==> src/rtl/mc_control.sv <==
// -----------------------------------------------------------------------------
// mc_control -- multicycle main control FSM for the 16-bit processor.
//
// Sequences every instruction through fetch / decode / execute / memory /
// writeback and drives the datapath selects and enables. FlagW, RegWA, RegWB
// and JM are raw requests; condlogic gates them with the condition result.
//
// Opcode map (Instr[15:11]):
//   0xxxx          data processing, ALU op = Instr[14:11], S bit = Instr[10]
//   10000..10101   jumps (conditional / unconditional)
//   10110          LOAD
//   10111          STORE
//   11xxx          illegal -> HALT
//
// Ports:
//   clk         in   1   system clock, rising edge
//   reset       in   1   asynchronous, active-high reset (FSM -> IDLE)
//   Instr       in  16   instruction register output, used from DECODE on
//   mem_ready   in   1   memory handshake (only with MC_CTRL_WAIT_EN)
//   IRWrite     out  1   load instruction register
//   PCWrite     out  1   load PC with ALU result (PC+1)
//   AdrSrc      out  1   memory address: 0 = PC, 1 = ALUOut
//   MemWrite    out  1   data memory write strobe
//   ALUSrcA     out  1   0 = PC, 1 = register A
//   ALUSrcB     out  2   00 = reg B, 01 = immediate, 10 = constant 1
//   ResultSrc   out  2   00 = ALUOut, 01 = read data, 10 = ALU result
//   ALUControl  out  4   ALU operation, 0000 = ADD
//   FlagW       out  1   flag write request
//   RegWA       out  1   register write request, port A
//   RegWB       out  1   register write request, port B (SWAP)
//   JM          out  1   jump request
//   Halted      out  1   high while in HALT
//
// Build option:
//   MC_CTRL_WAIT_EN  when defined, FETCH, MEMRD and MEMWR stall while
//                    mem_ready is low. When undefined, mem_ready is ignored
//                    and memory is single-cycle.
// -----------------------------------------------------------------------------
module mc_control (
  input  logic        clk,
  input  logic        reset,
  input  logic [15:0] Instr,
  input  logic        mem_ready,
  output logic        IRWrite,
  output logic        PCWrite,
  output logic        AdrSrc,
  output logic        MemWrite,
  output logic        ALUSrcA,
  output logic [1:0]  ALUSrcB,
  output logic [1:0]  ResultSrc,
  output logic [3:0]  ALUControl,
  output logic        FlagW,
  output logic        RegWA,
  output logic        RegWB,
  output logic        JM,
  output logic        Halted
);

  typedef enum logic [3:0] {
    S_IDLE   = 4'd0,
    S_FETCH  = 4'd1,
    S_DECODE = 4'd2,
    S_EXECR  = 4'd3,
    S_ALUWB  = 4'd4,
    S_JUMP   = 4'd5,
    S_MEMADR = 4'd6,
    S_MEMRD  = 4'd7,
    S_MEMWB  = 4'd8,
    S_MEMWR  = 4'd9,
    S_HALT   = 4'd10
  } state_t;

  localparam logic [3:0] ALU_ADD  = 4'b0000;
  localparam logic [3:0] ALU_CMP  = 4'b1110;
  localparam logic [3:0] ALU_SWAP = 4'b1111;

  localparam logic [1:0] SRCB_REG = 2'b00;
  localparam logic [1:0] SRCB_IMM = 2'b01;
  localparam logic [1:0] SRCB_ONE = 2'b10;

  localparam logic [1:0] RES_ALUOUT = 2'b00;
  localparam logic [1:0] RES_RDATA  = 2'b01;
  localparam logic [1:0] RES_ALU    = 2'b10;

  state_t      state_reg;
  state_t      state_next;

  logic [4:0]  op_class;
  logic [3:0]  alu_op;
  logic        set_flags;
  logic        is_store;
  logic        mem_go;
  logic        unused_inputs;

  assign op_class  = Instr[15:11];
  assign alu_op    = Instr[14:11];
  assign set_flags = Instr[10];
  // LOAD (10110) and STORE (10111) differ only in the lowest opcode bit.
  assign is_store  = Instr[11];

  // mem_go is the "memory access completes this cycle" qualifier.
`ifdef MC_CTRL_WAIT_EN
  assign mem_go        = mem_ready;
  assign unused_inputs = ^Instr[9:0];
`else
  assign mem_go        = 1'b1;
  assign unused_inputs = ^{Instr[9:0], mem_ready};
`endif

  // ---------------------------------------------------------------------------
  // State register. Asynchronous reset so that every output (all decoded from
  // this register) drops the moment reset rises, even mid-write.
  // ---------------------------------------------------------------------------
  always_ff @(posedge clk or posedge reset) begin
    if (reset) begin
      state_reg <= S_IDLE;
    end else begin
      state_reg <= state_next;
    end
  end

  // ---------------------------------------------------------------------------
  // Next-state logic
  // ---------------------------------------------------------------------------
  always_comb begin
    state_next = state_reg;
    case (state_reg)
      S_IDLE: begin
        state_next = S_FETCH;
      end

      S_FETCH: begin
        if (mem_go) begin
          state_next = S_DECODE;
        end
      end

      S_DECODE: begin
        if (!op_class[4]) begin
          state_next = S_EXECR;            // 0xxxx data processing
        end else if (op_class[3]) begin
          state_next = S_HALT;             // 11xxx illegal
        end else if (op_class[2:1] == 2'b11) begin
          state_next = S_MEMADR;           // 10110 / 10111
        end else begin
          state_next = S_JUMP;             // 10000 .. 10101
        end
      end

      S_EXECR: begin
        state_next = S_ALUWB;
      end

      S_ALUWB: begin
        state_next = S_FETCH;
      end

      S_JUMP: begin
        state_next = S_FETCH;
      end

      S_MEMADR: begin
        state_next = is_store ? S_MEMWR : S_MEMRD;
      end

      S_MEMRD: begin
        if (mem_go) begin
          state_next = S_MEMWB;
        end
      end

      S_MEMWB: begin
        state_next = S_FETCH;
      end

      S_MEMWR: begin
        if (mem_go) begin
          state_next = S_FETCH;
        end
      end

      S_HALT: begin
        state_next = S_HALT;               // only reset leaves HALT
      end

      default: begin
        state_next = S_IDLE;
      end
    endcase
  end

  // ---------------------------------------------------------------------------
  // Output decode. Outputs are decoded from the state register (and Instr in
  // the states that need the opcode) rather than registered separately: this
  // lets the fetch strobes follow mem_ready within the same cycle and lets
  // reset clear every output without waiting for an edge.
  // ---------------------------------------------------------------------------
  always_comb begin
    IRWrite    = 1'b0;
    PCWrite    = 1'b0;
    AdrSrc     = 1'b0;
    MemWrite   = 1'b0;
    ALUSrcA    = 1'b0;
    ALUSrcB    = SRCB_REG;
    ResultSrc  = RES_ALUOUT;
    ALUControl = ALU_ADD;
    FlagW      = 1'b0;
    RegWA      = 1'b0;
    RegWB      = 1'b0;
    JM         = 1'b0;
    Halted     = 1'b0;

    case (state_reg)
      S_FETCH: begin
        // PC+1 path; the strobes fire only on the cycle the fetch completes
        // so a stalled fetch does not advance the PC more than once.
        IRWrite    = mem_go;
        PCWrite    = mem_go;
        AdrSrc     = 1'b0;
        ALUSrcA    = 1'b0;
        ALUSrcB    = SRCB_ONE;
        ALUControl = ALU_ADD;
        ResultSrc  = RES_ALU;
      end

      S_EXECR: begin
        ALUSrcA    = 1'b1;
        ALUSrcB    = SRCB_REG;
        ALUControl = alu_op;
        FlagW      = set_flags;
      end

      S_ALUWB: begin
        ResultSrc = RES_ALUOUT;
        RegWA     = (alu_op != ALU_CMP);   // CMP only updates flags
        RegWB     = (alu_op == ALU_SWAP);  // SWAP writes both ports
      end

      S_JUMP: begin
        // Branch target = PC + imm; the actual PC load is steered by condlogic
        // via JMux, so PCWrite stays low here.
        JM         = 1'b1;
        ALUSrcA    = 1'b0;
        ALUSrcB    = SRCB_IMM;
        ALUControl = ALU_ADD;
      end

      S_MEMADR: begin
        ALUSrcA    = 1'b1;
        ALUSrcB    = SRCB_IMM;
        ALUControl = ALU_ADD;
      end

      S_MEMRD: begin
        AdrSrc = 1'b1;
      end

      S_MEMWB: begin
        ResultSrc = RES_RDATA;
        RegWA     = 1'b1;
      end

      S_MEMWR: begin
        // MemWrite is held for the whole access, including wait cycles.
        AdrSrc   = 1'b1;
        MemWrite = 1'b1;
      end

      S_HALT: begin
        Halted = 1'b1;
      end

      default: begin
      end
    endcase
  end

endmodule

==> config.mk <==
export PLATFORM = ihp-sg13g2
export DESIGN_NAME = mc_control
export DESIGN_NICKNAME = d
export VERILOG_FILES = /design/src/rtl/mc_control.sv
export SDC_FILE = /design/constraint.sdc
export NUM_CORES = 1
export LEC_CHECK = 0
export BUFFER_PORTS_ARGS = -buffer_cell sg13g2_buf_2
export CORE_AREA = 18 18 81 84
export CTS_BUF_LIST = sg13g2_buf_8 sg13g2_buf_16
export DETAILED_ROUTE_END_ITERATION = 16
export DIE_AREA = 0 0 99 102
export PLACE_DENSITY_LB_ADDON = 0.05
export RECOVER_POWER = 100
export SYNTH_ARGS = -nofsm -noshare
export SYNTH_HDL_FRONTEND = slang
export SYNTH_SLANG_ARGS = --single-unit
==> constraint.sdc <==
create_clock -name clk -period 0.8 [get_ports clk]
set_input_delay 0 -clock clk [delete_from_list [all_inputs] [get_ports clk]]
set_output_delay 0 -clock clk [all_outputs]
set_load 0.03 [all_outputs]
==> results of run 1 <==
cells in the final DEF, fill, tap and decap left out:
cell type | Yosys | routed
and2_1 | 6 | 6
a21oi_2 | 0 | 1
buf_2 | 0 | 15
nor2b_1 | 3 | 3
and3_2 | 0 | 1
or2_1 | 2 | 2
buf_8 | 1 | 15
nand4_1 | 1 | 1
dfrbpq_2 | 0 | 4
mux2_1 | 1 | 1
nor2_2 | 1 | 1
nor4_2 | 0 | 1
xnor2_1 | 1 | 1
a21oi_1 | 2 | 1
nor2b_2 | 2 | 2
inv_1 | 3 | 3
nand2b_2 | 1 | 3
a221oi_1 | 1 | 1
or4_1 | 1 | 1
and3_1 | 2 | 1
nand2b_1 | 5 | 3
buf_1 | 3 | 11
a21o_1 | 3 | 3
nand3_1 | 1 | 1
a22oi_1 | 1 | 1
nor2_1 | 6 | 6
o21ai_1 | 4 | 4
metrics by stage:
stage          setup WS [ns]  cell area (µm²)  utilization [%]  power, mW
5_1_grt              -0.0521             1280             31.9       2.68
3_3_place_gp          0.0124              962             24.0       1.68
3_5_place_dp          0.0202              962             24.0       1.67
4_1_cts              -0.0138             1150             28.6       2.19
6_report              0.0131             1280             31.9       2.50
2_1_floorplan         0.0221              789                -       1.46
metal layers:
| layer | track usage, % | vias to the layer above |
|---|---|---|
| Metal4 | 0 | 0 |
| Metal1 | - | 265 |
| Metal3 | 4.72 | 0 |
| Metal2 | 7.99 | 206 |
| Metal5 | 0 | - |
what timing repair did:
item,CTS,global route
resized for setup,17,13
pin swaps,3,5
endpoints found under the setup margin,12,17
setup buffers,4,2
hold endpoints to repair,0,0
critical path: cells and delay by family (launching register included):
kind	cells	cell delay [ns]
and+or+nand+nor	3	0.36
DFF	1	0.21
buffers and inverters	1	0.09
cells by family (layout without fill, tap and decap cells):
logic type / after synthesis / in the layout
compound gates: 11 / 11
xor+xnor: 1 / 1
buf+inv: 9 / 44
flops: 4 / 4
mux: 1 / 1
simple gates: 32 / 32
how the worst max path moves through the flow:
stage	cells after the start	endpoint	slack [ns]	start
2_1_floorplan	4	state_reg[1]	0.02	state_reg[1]
3_3_place_gp	4	state_reg[1]	0.01	state_reg[2]
3_5_place_dp	4	ALUControl[0]	0.02	state_reg[3]
4_1_cts	4	AdrSrc	-0.01	state_reg[3]
5_1_grt	4	ALUControl[1]	-0.05	state_reg[2]
6_report	4	ALUControl[2]	0.01	state_reg[2]
power by group through the flow:
stage                     registers [mW]  clock network [mW]  logic (mW)
after global placement             0.523                   0        1.16
after global routing               0.557               0.366        1.76
after CTS                          0.531               0.350        1.31
final                              0.533               0.348        1.62
after detailed placement           0.517                   0        1.15
after floorplan                    0.450                   0        1.01
final cells by class:
cell class,instances,share of cell area (%)
repair buffers,38,39.1
inverters,3,1.28
multi-input cells,45,38.2
clock buffers,3,5.54
flip-flops and latches,4,15.9
==> results.sh, run 1 <==
export IMPL_start_util_pct=19.4
export IMPL_synth_simple_gate_area_share_pct=39.9
export IMPL_period_minus_slack_ns=0.787
export IMPL_cp_start_kind="flip-flop"
export IMPL_cp_data_required_time_ns=0.80
export IMPL_fin_nets=114
export IMPL_fanout_violations=0
export IMPL_htree_levels=1
export IMPL_cts_made_buffers=3
export IMPL_clock_path_buffers=2
export IMPL_clkPwrFrac_pct=13.9
export IMPL_metal2Wirelength_um=1200
export IMPL_synth_compound_area_share_pct=15.1
export IMPL_cts_root_buf="buf_8"
export IMPL_grt_overflow_total=0
export IMPL_place_congestion=0.500
export IMPL_ys_ff_latch=4
export IMPL_pwr_share_comb_pct=64.8
export IMPL_clk_pin_slew_ns=0.02
export IMPL_switching_share_pct=36.6
export IMPL_final_hold_viol_count=0
export IMPL_io_buffers=25
export IMPL_seq_area_frac_synth_pct=25.2
export IMPL_num_rows=17
export IMPL_viasPerCell=5.06
export IMPL_via_count=471
export IMPL_ctsHoldBuffers=0
export IMPL_power_leakage_nw=180
export IMPL_first_pass_iters=4
export IMPL_cp_max_fo=7
export IMPL_fin_crit_sh_pct=98.4
export IMPL_status="completed"
export IMPL_synth_largest_area_cell="dfrbpq_1"
export IMPL_drv_slew=0
export IMPL_worst_skew_pair_late_latency_ns=0.12
export IMPL_synth_avg_cell_area_um2=13.4
export IMPL_reg2reg_depth=5
export IMPL_switchingPower_mw=0.916
export IMPL_drt_iter0_markers=5
export IMPL_rrSetupSlack_ns=0.05
export IMPL_fillerInstances=288
export IMPL_drt_wl_total_um=2130
export IMPL_ioPinCount=37
export IMPL_synth_mux_area_share_pct=2.33
export IMPL_cp_arrival_ns=0.79
export IMPL_power_density_mw_per_mm2=1960
export IMPL_synthTopCellsByCount="6 x and2_1, 6 x nor2_1, 5 x nand2b_1"
export IMPL_power_internal_mw=1.59
export IMPL_syn_to_final_growth_pct=64.1
export IMPL_pwr_share_seq_pct=21.3
export IMPL_grt_pass1_vias=527
export IMPL_synth_cell_area_um2=778
export IMPL_whs_ns=0.0957
export IMPL_synth_flop_cell="dfrbpq_1"
export IMPL_crit_type="reg -> out"
export IMPL_clock_skew_ns=0.000864
export IMPL_ir_drop_v=0.00702
export IMPL_slowest_stage="dfrbpq_2"
export IMPL_seq_area_um2=203
export IMPL_whs_path_depth=3
export IMPL_synth_comb_area_leader="simple AND/OR/NAND/NOR gates"
export IMPL_multi_input_area_um2=488
export IMPL_grt_usage_pct=3.10
export IMPL_hold_end="state_reg[2]"
export IMPL_taps=0
export IMPL_largest_reg_flops=4
export IMPL_endpoint_kind="primary output"
export IMPL_cts_tree="done"
export IMPL_maxCapViolCount=0
export IMPL_slew_headroom_pct=95.1
export IMPL_die_area_mm2=0.0101
export IMPL_instances_no_fill=93
export IMPL_yosys_area_share_xor_xnor_pct=1.86
export IMPL_cts_sinks=4
export IMPL_wl_metal4_um=0
export IMPL_top_layer_used="Metal3"
export IMPL_antenna_found_initial=0
export IMPL_drive_above_1_share_pct=46.2
export IMPL_cp_cell_sequence="nor2_2, and3_2, and2_1, buf_8"
export IMPL_hold_class="in -> reg"
export IMPL_rsz0062_at_grt="true"
export IMPL_die_y_um=102
export IMPL_setup_tns_final_ns=0
export IMPL_place_inst=84
export IMPL_ant_nets=0
export IMPL_synth_cells=58
export IMPL_ys_warn_count=1
export IMPL_rr_endpoint="state_reg[1]"
export IMPL_max_slew_worst_pin_slew_ns=0.124
export IMPL_antenna_cells=0
export IMPL_critical_path_max_stage_delay_ns=0.21
export IMPL_synth_cell_type_count=26
export IMPL_wl_metal3_um=938
export IMPL_fmax_mhz=1270
export IMPL_coreArea_mm2=0.00401
export IMPL_wl_per_cell_um=22.9
export IMPL_syn_num_nets=77
export IMPL_setup_viol=0
export IMPL_drc=0
export IMPL_hpwl_um=1700
export IMPL_fp_dieW_um=99
export IMPL_worstHoldStart="Instr[15]"
export IMPL_netlist_top_cells_area="dfrbpq_1 25%, and2_1 7.0%, buf_16 5.8%"
export IMPL_timing_rr_start="state_reg[2]"
export IMPL_synth_top_area_share_pct=25.2
export IMPL_grt_max_degree=9
export IMPL_grt_pass1_wl_um=3420
No activity file was read; power rests on OpenSTA's default activity.
==> inputs of run 2 (changes only) <==
--- a/config.mk
+++ b/config.mk
@@ -5,6 +5,7 @@
 export SDC_FILE = /design/constraint.sdc
 export NUM_CORES = 1
 export LEC_CHECK = 0
+export ABC_AREA = 1
 export BUFFER_PORTS_ARGS = -buffer_cell sg13g2_buf_2
 export CORE_AREA = 18 18 81 84
 export CTS_BUF_LIST = sg13g2_buf_8 sg13g2_buf_16
==> results.sh, run 2 <==
export IMPL_status="completed"
export IMPL_start_util_pct=19.7
export IMPL_setup_viol=0
export IMPL_num_rows=17
export IMPL_wl_per_cell_um=19.3
export IMPL_fin_nets=133
export IMPL_viasPerCell=4.57
export IMPL_rsz0062_at_grt="true"
export IMPL_cp_cell_sequence="inv_8, nand2_2, or2_2, buf_1, o21ai_1, buf_2"
export IMPL_hold_end="state_reg[3]"
export IMPL_ant_nets=0
export IMPL_drt_wl_total_um=2160
export IMPL_switching_share_pct=39.9
export IMPL_seq_area_um2=203
export IMPL_worst_slack_ns=0.00163
export IMPL_ioPinCount=37
export IMPL_power_leakage_nw=175
export IMPL_pwr_share_seq_pct=22.1
export IMPL_crit_type="reg -> out"
export IMPL_cts_sinks=4
export IMPL_endpoint_kind="primary output"
export IMPL_worst_skew_pair_late_latency_ns=0.12
export IMPL_max_slew_worst_pin_slew_ns=0.130
export IMPL_cts_root_buf="buf_8"
export IMPL_maxCapViolCount=0
export IMPL_metal2Wirelength_um=1330
export IMPL_synthTopCellsByCount="16 x nand2_1, 11 x nor2_1, 7 x nand3_1"
export IMPL_synth_cells=71
export IMPL_hold_class="in -> reg"
export IMPL_hpwl_um=1740
export IMPL_clock_path_buffers=2
export IMPL_cts_made_buffers=3
export IMPL_via_count=512
export IMPL_synth_cell_area_um2=789
export IMPL_drc=0
export IMPL_rrSetupSlack_ns=0.02
export IMPL_cp_start_kind="flip-flop"
export IMPL_die_area_mm2=0.0101
export IMPL_synth_largest_area_cell="dfrbpq_1"
export IMPL_pwr_share_comb_pct=62.1
export IMPL_cp_max_fo=4
export IMPL_netlist_top_cells_area="dfrbpq_1 25%, nand2_1 15%, nor2_1 10%"
export IMPL_switchingPower_mw=0.866
export IMPL_antenna_found_initial=0
export IMPL_whs_path_depth=3
export IMPL_clk_pin_slew_ns=0.02
export IMPL_final_hold_viol_count=0
export IMPL_drive_above_1_share_pct=53.6
export IMPL_reg2reg_depth=6
export IMPL_synth_avg_cell_area_um2=11.1
export IMPL_drt_iter0_markers=18
export IMPL_place_congestion=0.474
export IMPL_coreArea_mm2=0.00401
export IMPL_cp_arrival_ns=0.80
export IMPL_period_minus_slack_ns=0.798
export IMPL_syn_num_nets=90
export IMPL_fp_dieW_um=99
export IMPL_clkPwrFrac_pct=15.8
export IMPL_grt_pass1_wl_um=3480
export IMPL_dp_slack_ns=0.00157
export IMPL_ys_warn_count=1
export IMPL_synth_cell_type_count=19
export IMPL_grt_pass1_vias=556
export IMPL_totalPowerFinal_mw=2.17
export IMPL_ir_drop_v=0.00676
export IMPL_final_cell_mix="14 x nand2_1, 14 x buf_2, 14 x buf_1"
export IMPL_power_density_mw_per_mm2=1590
export IMPL_first_pass_iters=3
export IMPL_wl_metal3_um=833
export IMPL_worstHoldStart="Instr[11]"
export IMPL_drv_slew=0
export IMPL_die_y_um=102
export IMPL_htree_levels=1
export IMPL_fanout_violations=0
export IMPL_power_internal_mw=1.30
export IMPL_fmax_mhz=1250
export IMPL_io_buffers=25
export IMPL_fillerInstances=285
export IMPL_slowest_stage="dfrbpq_2"
export IMPL_synth_top_area_share_pct=24.8
export IMPL_clock_skew_ns=0.000304
export IMPL_cts_tree="done"
export IMPL_slew_headroom_pct=94.8
export IMPL_ctsHoldBuffers=0
export IMPL_fin_crit_sh_pct=99.8
export IMPL_seq_area_frac_synth_pct=24.8
export IMPL_taps=0
export IMPL_grt_max_degree=6
export IMPL_ys_ff_latch=4
export IMPL_synth_flop_cell="dfrbpq_1"
export IMPL_antenna_cells=0
export IMPL_cp_data_required_time_ns=0.80
export IMPL_grt_overflow_total=0
export IMPL_yosysMostFrequentCell="nand2_1"
export IMPL_wl_metal4_um=0
export IMPL_setup_tns_final_ns=0
export IMPL_timing_rr_start="state_reg[0]"
export IMPL_syn_to_final_growth_pct=72.6
export IMPL_largest_reg_flops=4
export IMPL_rr_endpoint="state_reg[0]"
export IMPL_grt_usage_pct=3.12
export IMPL_critical_path_max_stage_delay_ns=0.21
export IMPL_multi_input_area_um2=495
run 2: through the flow:
stage | hold WS, ns | util [%] | std cells | area [µm²]
2_1_floorplan | 0.0989 | - | 71 | 797
3_3_place_gp | 0.235 | 25.7 | 98 | 1030
3_5_place_dp | 0.237 | 25.7 | 98 | 1030
4_1_cts | 0.138 | 30.1 | 105 | 1210
5_1_grt | 0.172 | 34.0 | 112 | 1360
6_report | 0.129 | 34.0 | 112 | 1360
run 2: what timing repair did:
action	in CTS	in global routing
gates resized for setup	14	20
hold endpoints to repair	0	0
pin swaps	1	6
setup buffers	4	7
endpoints found under the setup margin	14	19
run 2: cell families after synthesis:
group / after synthesis / share of synthesized area, %
simple gates: 51 / 57.0
compound gates: 2 / 2.30
buf+inv: 14 / 15.9
flops: 4 / 24.8
run 2: worst max path at each step:
stage / startpoint / endpoint / slack [ns]
finish: state_reg[2] / ALUSrcA / 0.002
floorplan: state_reg[0] / state_reg[1] / 0.03
CTS: state_reg[0] / ALUControl[1] / -0.02
detailed placement: state_reg[0] / ALUControl[1] / 0.002
global placement: state_reg[2] / ALUControl[1] / 0.0006
global route: state_reg[0] / ALUSrcA / -0.06
run 2: area by class of cell:
| cell class | instances | share of cell area [%] |
|---|---|---|
| flip-flops and latches | 4 | 14.9 |
| inverters | 10 | 5.86 |
| multi-input cells | 53 | 36.4 |
| clock buffers | 3 | 5.19 |
| repair buffers | 42 | 37.7 |
run 2: critical path: cells and delay by family, from the launching register on:
| kind | cells | cell delay [ns] |
|---|---|---|
| buf+inv | 3 | 0.25 |
| flops | 1 | 0.21 |
| simple gates | 2 | 0.19 |
| compound gates | 1 | 0.04 |
run 2: power by group through the flow:
stage / Sequential [mW] / Clock (mW) / Combinational (mW)
after floorplan: 0.508 / 0 / 0.808
after global placement: 0.480 / 0 / 1.00
after detailed placement: 0.480 / 0 / 0.997
after CTS: 0.491 / 0.348 / 1.11
after global routing: 0.486 / 0.358 / 1.48
final: 0.480 / 0.342 / 1.35
run 2: per-layer routing:
layer | up-vias | part of all wire, % | global-route usage [%]
Metal1 | 299 | - | -
Metal2 | 213 | 61 | 8.79
Metal3 | 0 | 39 | 4.16
Metal4 | 0 | 0 | 0
Metal5 | - | 0 | 0
==> inputs of run 3 (changes only) <==
--- a/config.mk
+++ b/config.mk
@@ -13,6 +13,7 @@
 export DIE_AREA = 0 0 99 102
 export PLACE_DENSITY_LB_ADDON = 0.05
 export RECOVER_POWER = 100
+export REMOVE_ABC_BUFFERS = 1
 export SYNTH_ARGS = -nofsm -noshare
 export SYNTH_HDL_FRONTEND = slang
 export SYNTH_SLANG_ARGS = --single-unit
==> results.sh, run 3 (same netlist as run 2, synthesis figures left out) <==
export IMPL_power_leakage_nw=172
export IMPL_io_buffers=25
export IMPL_crit_type="reg -> out"
export IMPL_die_area_mm2=0.0101
export IMPL_ant_nets=0
export IMPL_viasPerCell=4.41
export IMPL_start_util_pct=19.7
export IMPL_die_y_um=102
export IMPL_cp_cell_sequence="nand2_2, or2_1, buf_1, o21ai_1, buf_2"
export IMPL_setup_viol=2
export IMPL_crit_buf_inv=2
export IMPL_cp_start_kind="flip-flop"
export IMPL_cts_sinks=4
export IMPL_largest_reg_flops=4
export IMPL_cp_arrival_ns=0.81
export IMPL_critical_path_top_delay_family="buffers and inverters"
export IMPL_clock_skew_ns=0.000356
export IMPL_cts_tree="done"
export IMPL_violations="setup timing"
export IMPL_switching_share_pct=39.5
export IMPL_place_congestion=0.509
export IMPL_fanout_violations=0
export IMPL_setup_tns_final_ns=-0.0133
export IMPL_grt_overflow_total=0
export IMPL_layout_commonest_cell="buf_1"
export IMPL_worstHoldStart="Instr[11]"
export IMPL_fmax_mhz=1230
export IMPL_drv_slew=0
export IMPL_drive_above_1_share_pct=49.6
export IMPL_hpwl_um=1750
export IMPL_clk_pin_slew_ns=0.02
export IMPL_rrSetupSlack_ns=0.08
export IMPL_endpoint_kind="primary output"
export IMPL_grt_usage_pct=3.02
export IMPL_reg2reg_depth=6
export IMPL_period_minus_slack_ns=0.812
export IMPL_fp_dieW_um=99
export IMPL_slew_headroom_pct=94.1
export IMPL_antenna_cells=0
export IMPL_hold_end="state_reg[3]"
export IMPL_grt_pass1_vias=554
export IMPL_ir_drop_v=0.0137
export IMPL_first_pass_iters=3
export IMPL_power_density_mw_per_mm2=1590
export IMPL_maxCapViolCount=0
export IMPL_htree_levels=1
export IMPL_worst_slack_ns=-0.0120
export IMPL_rr_endpoint="state_reg[1]"
export IMPL_taps=0
export IMPL_status="finished, violations left"
export IMPL_rsz0062_at_grt="true"
export IMPL_clkPwrFrac_pct=15.9
export IMPL_num_rows=17
export IMPL_fin_crit_sh_pct=101
export IMPL_via_count=507
export IMPL_critical_path_max_stage_delay_ns=0.22
export IMPL_cts_made_buffers=3
export IMPL_antenna_found_initial=0
export IMPL_switchingPower_mw=0.853
export IMPL_syn_to_final_growth_pct=72.0
export IMPL_final_cell_mix="18 x buf_1, 15 x buf_2, 13 x nand2_1"
export IMPL_cp_data_required_time_ns=0.80
export IMPL_cp_max_fo=6
export IMPL_ioPinCount=37
export IMPL_power_internal_mw=1.31
export IMPL_dp_slack_ns=0.0133
export IMPL_hold_class="in -> reg"
export IMPL_worst_skew_pair_late_latency_ns=0.12
export IMPL_cts_root_buf="buf_8"
export IMPL_clock_path_buffers=2
export IMPL_timing_rr_start="state_reg[2]"
export IMPL_grt_max_degree=7
export IMPL_wl_per_cell_um=18.6
export IMPL_coreArea_mm2=0.00401
export IMPL_slowest_stage="dfrbpq_2"
export IMPL_drt_iter0_markers=25
export IMPL_whs_path_depth=3
export IMPL_drc=0
export IMPL_pwr_share_seq_pct=22.6
export IMPL_drt_wl_total_um=2130
export IMPL_final_hold_viol_count=0
export IMPL_fin_nets=136
export IMPL_grt_pass1_wl_um=3310
export IMPL_pwr_share_comb_pct=61.5
export IMPL_max_slew_worst_pin_slew_ns=0.148
==> run 3: power groups by stage <==
| stage | sequential [mW] | clock [mW] | combinational, mW |
|---|---|---|---|
| 6_report | 0.489 | 0.343 | 1.33 |
| 5_1_grt | 0.497 | 0.361 | 1.45 |
| 4_1_cts | 0.489 | 0.345 | 1.25 |
| 3_5_place_dp | 0.522 | 0 | 1.12 |
| 3_3_place_gp | 0.523 | 0 | 1.12 |
| 2_1_floorplan | 0.507 | 0 | 0.705 |
==> run 3: layout make-up <==
| class | count | area [µm²] |
|---|---|---|
| fill | 301 | 2650 |
| timing repair buffer | 45 | 513 |
| multi-input combinational | 53 | 490 |
| sequential | 4 | 203 |
| inverter | 10 | 79.8 |
| clock buffer | 3 | 70.8 |
==> run 3: per-layer routing <==
| metal | global-route usage (%) | wire length (µm) |
|---|---|---|
| Metal5 | 0 | 0 |
| Metal4 | 0 | 0 |
| Metal3 | 4.72 | 946 |
| Metal2 | 7.66 | 1190 |
==> run 3: what timing repair did <==
item,CTS,global route
pin swaps,4,5
hold buffers,0,0
endpoints found under the setup margin,14,17
gates resized for setup,22,8
setup buffers,12,2
==> run 3: worst max-delay path by stage <==
stage | from | end | cells past startpoint
CTS | state_reg[2] | ALUSrcA | 6
finish | state_reg[0] | ALUSrcA | 5
floorplan | state_reg[0] | state_reg[1] | 4
global placement | state_reg[0] | ALUControl[0] | 5
detailed placement | state_reg[0] | PCWrite | 5
global route | state_reg[0] | ALUSrcA | 5
==> run 3: worst register-to-register path: cells and delay by family (launching register included) <==
family / cells / stage delay (ns)
flops: 1 / 0.22
simple gates: 4 / 0.25
buf+inv: 2 / 0.12
==> run 3: metrics by stage <==
step | std cells | hold WS, ns | total power [mW] | utilization (%) | instance area, µm²
floorplan | 67 | 0.0989 | 1.21 | - | 744
CTS | 113 | 0.112 | 2.08 | 32.4 | 1300
global route | 115 | 0.156 | 2.31 | 33.8 | 1360
global placement | 98 | 0.233 | 1.65 | 25.5 | 1020
detailed placement | 98 | 0.234 | 1.64 | 25.5 | 1020
finish | 115 | 0.110 | 2.16 | 33.8 | 1360
